$ cat src/rtl/id_hazard_ctrl_pkg.sv
// Shared opcode definitions plus IF/ID control types and operand-use helpers.
package id_hazard_ctrl_pkg;

  typedef enum logic [5:0] {
    OP_NOP,
    OP_LUI, OP_AUIPC, OP_JAL, OP_JALR,
    OP_BEQ, OP_BNE, OP_BLT, OP_BGE, OP_BLTU, OP_BGEU,
    OP_LB, OP_LH, OP_LW, OP_LBU, OP_LHU,
    OP_SB, OP_SH, OP_SW,
    OP_ADDI, OP_SLTI, OP_SLTIU, OP_XORI, OP_ORI, OP_ANDI,
    OP_SLLI, OP_SRLI, OP_SRAI,
    OP_ADD, OP_SUB, OP_SLL, OP_SLT, OP_SLTU, OP_XOR,
    OP_SRL, OP_SRA, OP_OR, OP_AND,
    OP_FENCE, OP_ECALL, OP_EBREAK
  } opcode_out_t;

  typedef enum logic [1:0] {
    RUN,
    DRAIN,
    HALTED
  } ctrl_state_t;

  // addi x0,x0,0
  localparam logic [31:0] NOP_INSTR = 32'h0000_0013;

  // True when the instruction reads rs1.
  function automatic logic uses_rs1(input opcode_out_t op);
    case (op)
      OP_LUI, OP_AUIPC, OP_JAL, OP_ECALL, OP_EBREAK, OP_NOP: return 1'b0;
      default:                                              return 1'b1;
    endcase
  endfunction

  // True when the instruction reads rs2 (R-type, stores, branches).
  function automatic logic uses_rs2(input opcode_out_t op);
    case (op)
      OP_ADD, OP_SUB, OP_SLL, OP_SLT, OP_SLTU, OP_XOR,
      OP_SRL, OP_SRA, OP_OR, OP_AND,
      OP_SB, OP_SH, OP_SW,
      OP_BEQ, OP_BNE, OP_BLT, OP_BGE, OP_BLTU, OP_BGEU: return 1'b1;
      default:                                          return 1'b0;
    endcase
  endfunction

endpackage

$ cat src/rtl/id_hazard_ctrl.sv
// IF/ID pipeline register, load-use stall detection and ECALL/EBREAK halt sequencing.
//
// state  | meaning
// RUN    | normal flow: redirect kill, load-use stall, halt entry or advance
// DRAIN  | halt instruction has left ID; older instructions retire, fetch held
// HALTED | core stopped; waits for a resume pulse
module id_hazard_ctrl
  import id_hazard_ctrl_pkg::*;
#(
  parameter int unsigned DRAIN_CYCLES = 3,
  parameter int unsigned CNT_W        = 16,
  parameter logic [31:0] NOP_INSTR    = id_hazard_ctrl_pkg::NOP_INSTR
) (
  input  logic              clk,
  input  logic              rst_n,
  input  logic              if_valid,
  input  logic [31:0]       if_instr,
  input  logic [31:0]       if_pc,
  input  opcode_out_t       id_opcode,
  input  logic [4:0]        id_rs1,
  input  logic [4:0]        id_rs2,
  input  logic              ex_is_load,
  input  logic [4:0]        ex_rd,
  input  logic              ex_redirect,
  input  logic              resume,
  output logic              ifid_valid,
  output logic [31:0]       ifid_instr,
  output logic [31:0]       ifid_pc,
  output logic              pc_stall,
  output logic              id_bubble,
  output logic              halted,
  output logic [CNT_W-1:0]  stall_count
);

  localparam int unsigned DW = (DRAIN_CYCLES > 1) ? $clog2(DRAIN_CYCLES) : 1;
  localparam logic [DW-1:0] DRAIN_LOAD = DW'(DRAIN_CYCLES - 1);

  ctrl_state_t      state_q, state_d;
  logic [DW-1:0]    drain_q, drain_d;
  logic             ifid_valid_d;
  logic [31:0]      ifid_instr_d;
  logic [31:0]      ifid_pc_d;
  logic [CNT_W-1:0] stall_count_d;
  logic             lu;
  logic             halt_op;

  // Load-use hazard and halt-instruction detection on the registered IF/ID contents.
  always_comb begin
    lu = ifid_valid && ex_is_load && (ex_rd != 5'd0) &&
         ((uses_rs1(id_opcode) && (ex_rd == id_rs1)) ||
          (uses_rs2(id_opcode) && (ex_rd == id_rs2)));
    halt_op = ifid_valid && ((id_opcode == OP_ECALL) || (id_opcode == OP_EBREAK));
  end

  // Next-state, IF/ID update and stall/bubble outputs.
  always_comb begin
    state_d       = state_q;
    drain_d       = drain_q;
    ifid_valid_d  = ifid_valid;
    ifid_instr_d  = ifid_instr;
    ifid_pc_d     = ifid_pc;
    stall_count_d = stall_count;
    pc_stall      = 1'b0;
    id_bubble     = 1'b0;
    case (state_q)
      RUN: begin
        if (ex_redirect) begin
          id_bubble    = 1'b1;
          ifid_valid_d = 1'b0;
          ifid_instr_d = NOP_INSTR;
        end else if (lu) begin
          pc_stall  = 1'b1;
          id_bubble = 1'b1;
          if (stall_count != {CNT_W{1'b1}}) begin
            stall_count_d = stall_count + 1'b1;
          end
        end else if (halt_op) begin
          // The halt instruction itself still goes down the pipe.
          pc_stall     = 1'b1;
          state_d      = DRAIN;
          drain_d      = DRAIN_LOAD;
          ifid_valid_d = 1'b0;
          ifid_instr_d = NOP_INSTR;
        end else begin
          ifid_valid_d = if_valid;
          ifid_instr_d = if_valid ? if_instr : NOP_INSTR;
          ifid_pc_d    = if_pc;
        end
      end
      DRAIN: begin
        pc_stall  = 1'b1;
        id_bubble = 1'b1;
        if (drain_q == '0) begin
          state_d = HALTED;
        end else begin
          drain_d = drain_q - 1'b1;
        end
      end
      HALTED: begin
        pc_stall  = 1'b1;
        id_bubble = 1'b1;
        if (resume) begin
          state_d = RUN;
        end
      end
      default: begin
        state_d = RUN;
      end
    endcase
  end

  // State, IF/ID and counter registers with synchronous active-low reset.
  always_ff @(posedge clk) begin
    if (!rst_n) begin
      state_q     <= RUN;
      drain_q     <= '0;
      ifid_valid  <= 1'b0;
      ifid_instr  <= NOP_INSTR;
      ifid_pc     <= 32'd0;
      stall_count <= '0;
      halted      <= 1'b0;
    end else begin
      state_q     <= state_d;
      drain_q     <= drain_d;
      ifid_valid  <= ifid_valid_d;
      ifid_instr  <= ifid_instr_d;
      ifid_pc     <= ifid_pc_d;
      stall_count <= stall_count_d;
      halted      <= (state_d == HALTED);
    end
  end

endmodule

$ cat config.mk
export PLATFORM = ihp-sg13g2
export DESIGN_NAME = id_hazard_ctrl
export DESIGN_NICKNAME = d
export VERILOG_FILES = /design/src/rtl/id_hazard_ctrl_pkg.sv /design/src/rtl/id_hazard_ctrl.sv
export SDC_FILE = /design/constraint.sdc
export NUM_CORES = 1
export LEC_CHECK = 0
export BUFFER_PORTS_ARGS = -buffer_cell sg13g2_buf_4
export CAP_MARGIN = 10
export CORE_ASPECT_RATIO = 0.8
export CORE_MARGIN = 17
export CORE_UTILIZATION = 50
export CTS_CLUSTER_SIZE = 7
export DETAILED_ROUTE_END_ITERATION = 10
export PLACE_DENSITY_LB_ADDON = 0.1
export SYNTH_ARGS = -nofsm -noshare
export SYNTH_HDL_FRONTEND = slang
export SYNTH_SLANG_ARGS = --single-unit
$ cat constraint.sdc
create_clock -name clk -period 1.48 [get_ports clk]
set_clock_uncertainty 0.05 [all_clocks]
set_input_delay 0.148 -clock clk [delete_from_list [all_inputs] [get_ports clk]]
set_output_delay 0.148 -clock clk [all_outputs]
set_load 0.005 [all_outputs]
==> impl_metrics.toml <==
[place]
portBuffers = 174
dpl-instance-area_sq_um = 11100
place_congestion = 0.554
dp_hpwl_mm = 15.2
post-place-cells = 762

[die]
tap_cells = 0
die_w_um = 171
start_util_pct = 51.8
dieHeight_um = 143
core_area_sq_um = 14400
ios = 175
rows = 28
die_area_sq_um = 24500

[setup_path]
cp_cell_sequence = "nand2_2, a21oi_2, and4_1, nand3_1, buf_2, and2_1, a21o_1, a21oi_2, buf_8"
r2r_cells = 11
cp_data_arrival_time_ns = 1.45
worst-setup-path-type = "flip-flop to output pin"
critPathMaxFanout = 2
path_buf_inv = 2
crit_required_ns = 1.28
worst_setup_path_start_kind = "flip-flop"
cpPeakStageDelay_ns = 0.20
slowest_stage = "dfrbpq_2"
crit_top_cell = "a21oi_2"
cp_top_family = "simple AND/OR/NAND/NOR gates"
cp-end-kind = "output pin"
reg2reg_slack_ns = -0.12
critical_path_depth = 9

[grt]
grt_antenna_before_repair = 0
grt_pass1_wl_mm = 35.2
grt_max_degree = 17
grt_pass1_vias = 4871
grt_use_total_pct = 12.9
overflow = 0

[timing]
setup-violations-final = 47
hold_ws_ns = 0.00352
clock.fmax_mhz = 606
max_slew.worst_pin.slew_ns = 0.518
slew_viol_final = 0
setup_ws_ns = -0.170
drv_fanout = 1
rsz0062_at_grt = "true"
relSlewSlack_pct = 79.3
timing.final.hold_violations = 0
post-route-min-period_ns = 1.65
fin_crit_sh_pct = 111
setup_tns_ns = -2.33

[synthesis]
postSynthAreaPerCell_sq_um = 16.3
yosys_warnings = 1
ys_dominant_reg_cell = "dfrbpq_1"
synth-seq-area-share_pct = 55.7
synth_cells = 460
yosysUniqueCellTypes = 28
syn_area_sq_um = 7480
yosys_register_bits = 85

[cts]
path_clk_slew_ns = 0.04
clockBufferDepth = 2
cts_tree = "built"
h-tree-depth = 4
root_buffer = "buf_4"
numCtsBuffers = 17
cts_sinks = 85
worstSkewPairLatency_ns = 0.34

[hold_path]
hold_path_depth = 4
worstHoldPathType = "input pin to flip-flop"

[drt]
via_count = 5112
wl_mm = 25.1
vias_per_cell = 5.84
drc = 0
routedWlPerCell_um = 28.7
wl_metal2_mm = 13.6
wl_metal4_mm = 1.92
drt_iter0_drc = 494
wl_metal3_mm = 9.51
final_antenna_net_count = 0
dr.pass1.iters = 5

[status]
status = "finished, violations left"
violations = "fanout limit, setup timing"

[finish]
fin_cells = 875
drive_gt1_share_pct = 27.4
n_antenna_cell = 0
area_growth_pct = 74.7
final_area_sq_um = 13100
final_cell_mix = "buf_4 (176), o21ai_1 (100), tiehi (85), dfrbpq_1 (84), dlygate4sd3_1 (65)"
layout.cells.most_common = "buf_4"
num-nets-final = 957

[power_and_ir_drop]
power.total_w = 0.00534
leakage_nw = 242
ir_worst_vdd_v = 0.00580
power.density_nw_per_um2 = 408

[job]
maxCapViolations = 0
==> worst register-to-register path, stage delays in order (launching register included) <==
cell and delay (ns):
dfrbpq_2 0.20, nand2_2 0.05, a21oi_2 0.08, and4_1 0.17, nand3_1 0.12, buf_2 0.11, buf_1 0.10, a21oi_1 0.14
buf_2 0.14, buf_4 0.13, o21ai_1 0.10, o21ai_1 0.07
==> synthesized netlist by cell type, types with 2 or more instances <==
cell type,n,area [sq um]
a21oi_1,22,200
inv_1,48,261
and4_1,8,116
o21ai_1,100,907
nand4_1,3,32.7
dfrbpq_1,85,4160
xnor2_1,7,102
and2_1,9,81.6
a22oi_1,4,43.4
or3_1,3,38.1
buf_2,6,54.4
nor2_1,10,72.6
buf_1,21,152
xor2_1,6,87.1
nor3_1,7,63.5
nand2_1,42,305
nor4_1,3,32.7
a21o_1,8,102
nand2b_1,2,18.1
nor2b_1,4,36.3
a221oi_1,2,29.0
and3_1,6,76.2
nand3_1,46,417
or2_1,4,36.3
==> metal layers <==
layer	GRT usage, %	part of all wire, %	vias to the layer above
Metal5	0	0.20	-
Metal4	0.742	7.6	2
Metal3	17.5	38	303
Metal2	35.7	54	2427
Metal1	-	-	2380
==> sequential cells by signal (all words and copies together), names as in the netlist <==
name and count:
drain_q 2, ifid_pc 32, stall_count 16, state_q 1, halted 1, ifid_instr 32, ifid_valid 1
==> final cells by class <==
cell class | instances | area, sq um
inverters | 48 | 261
tie cells | 85 | 617
multi-input cells | 298 | 2860
fillers | 360 | 1360
flip-flops and latches | 85 | 4170
clock inverters | 11 | 59.9
repair buffers | 331 | 4720
clock buffers | 17 | 392
==> logic make-up after synthesis <==
group / share of synthesized area (%)
AOI/OAI and AO/OA: 17.1
xor gates and xnor gates: 2.52
buffers and inverters: 6.45
DFF: 55.7
muxes: 0.243
other: 0.0970
and+or+nand+nor: 17.9
==> where the power goes <==
part	internal, W	switching (W)
Sequential	0.00318	0.0000335
Combinational	0.000391	0.000247
Clock	0.000838	0.000645
Total	0.00441	0.000925
==> per-stage QoR <==
| stage | utilization, % | setup WS (ns) |
|---|---|---|
| floorplan | - | 0.126 |
| global placement | 76.9 | -0.0953 |
| detailed placement | 76.9 | -0.132 |
| CTS | 88.6 | -0.165 |
| global route | 90.6 | -0.252 |
| finish | 90.6 | -0.170 |
==> path summary, 6_finish.rpt <==
check                                  from       endpoint
worst max-delay path             ifid_valid       pc_stall
worst max register to register   ifid_valid  ifid_instr[9]
worst min-delay path                 resume         halted
worst min register to register  ifid_pc[25]    ifid_pc[25]
==> repair_timing <==
action,CTS,global route
endpoints found under the setup margin,19,82
endpoints found under the hold margin,67,0
gates cloned,0,0
pin swaps,18,19
hold buffers,65,0
setup buffers,25,16
resized for setup,20,28
No activity file was read; power rests on OpenSTA's default activity.
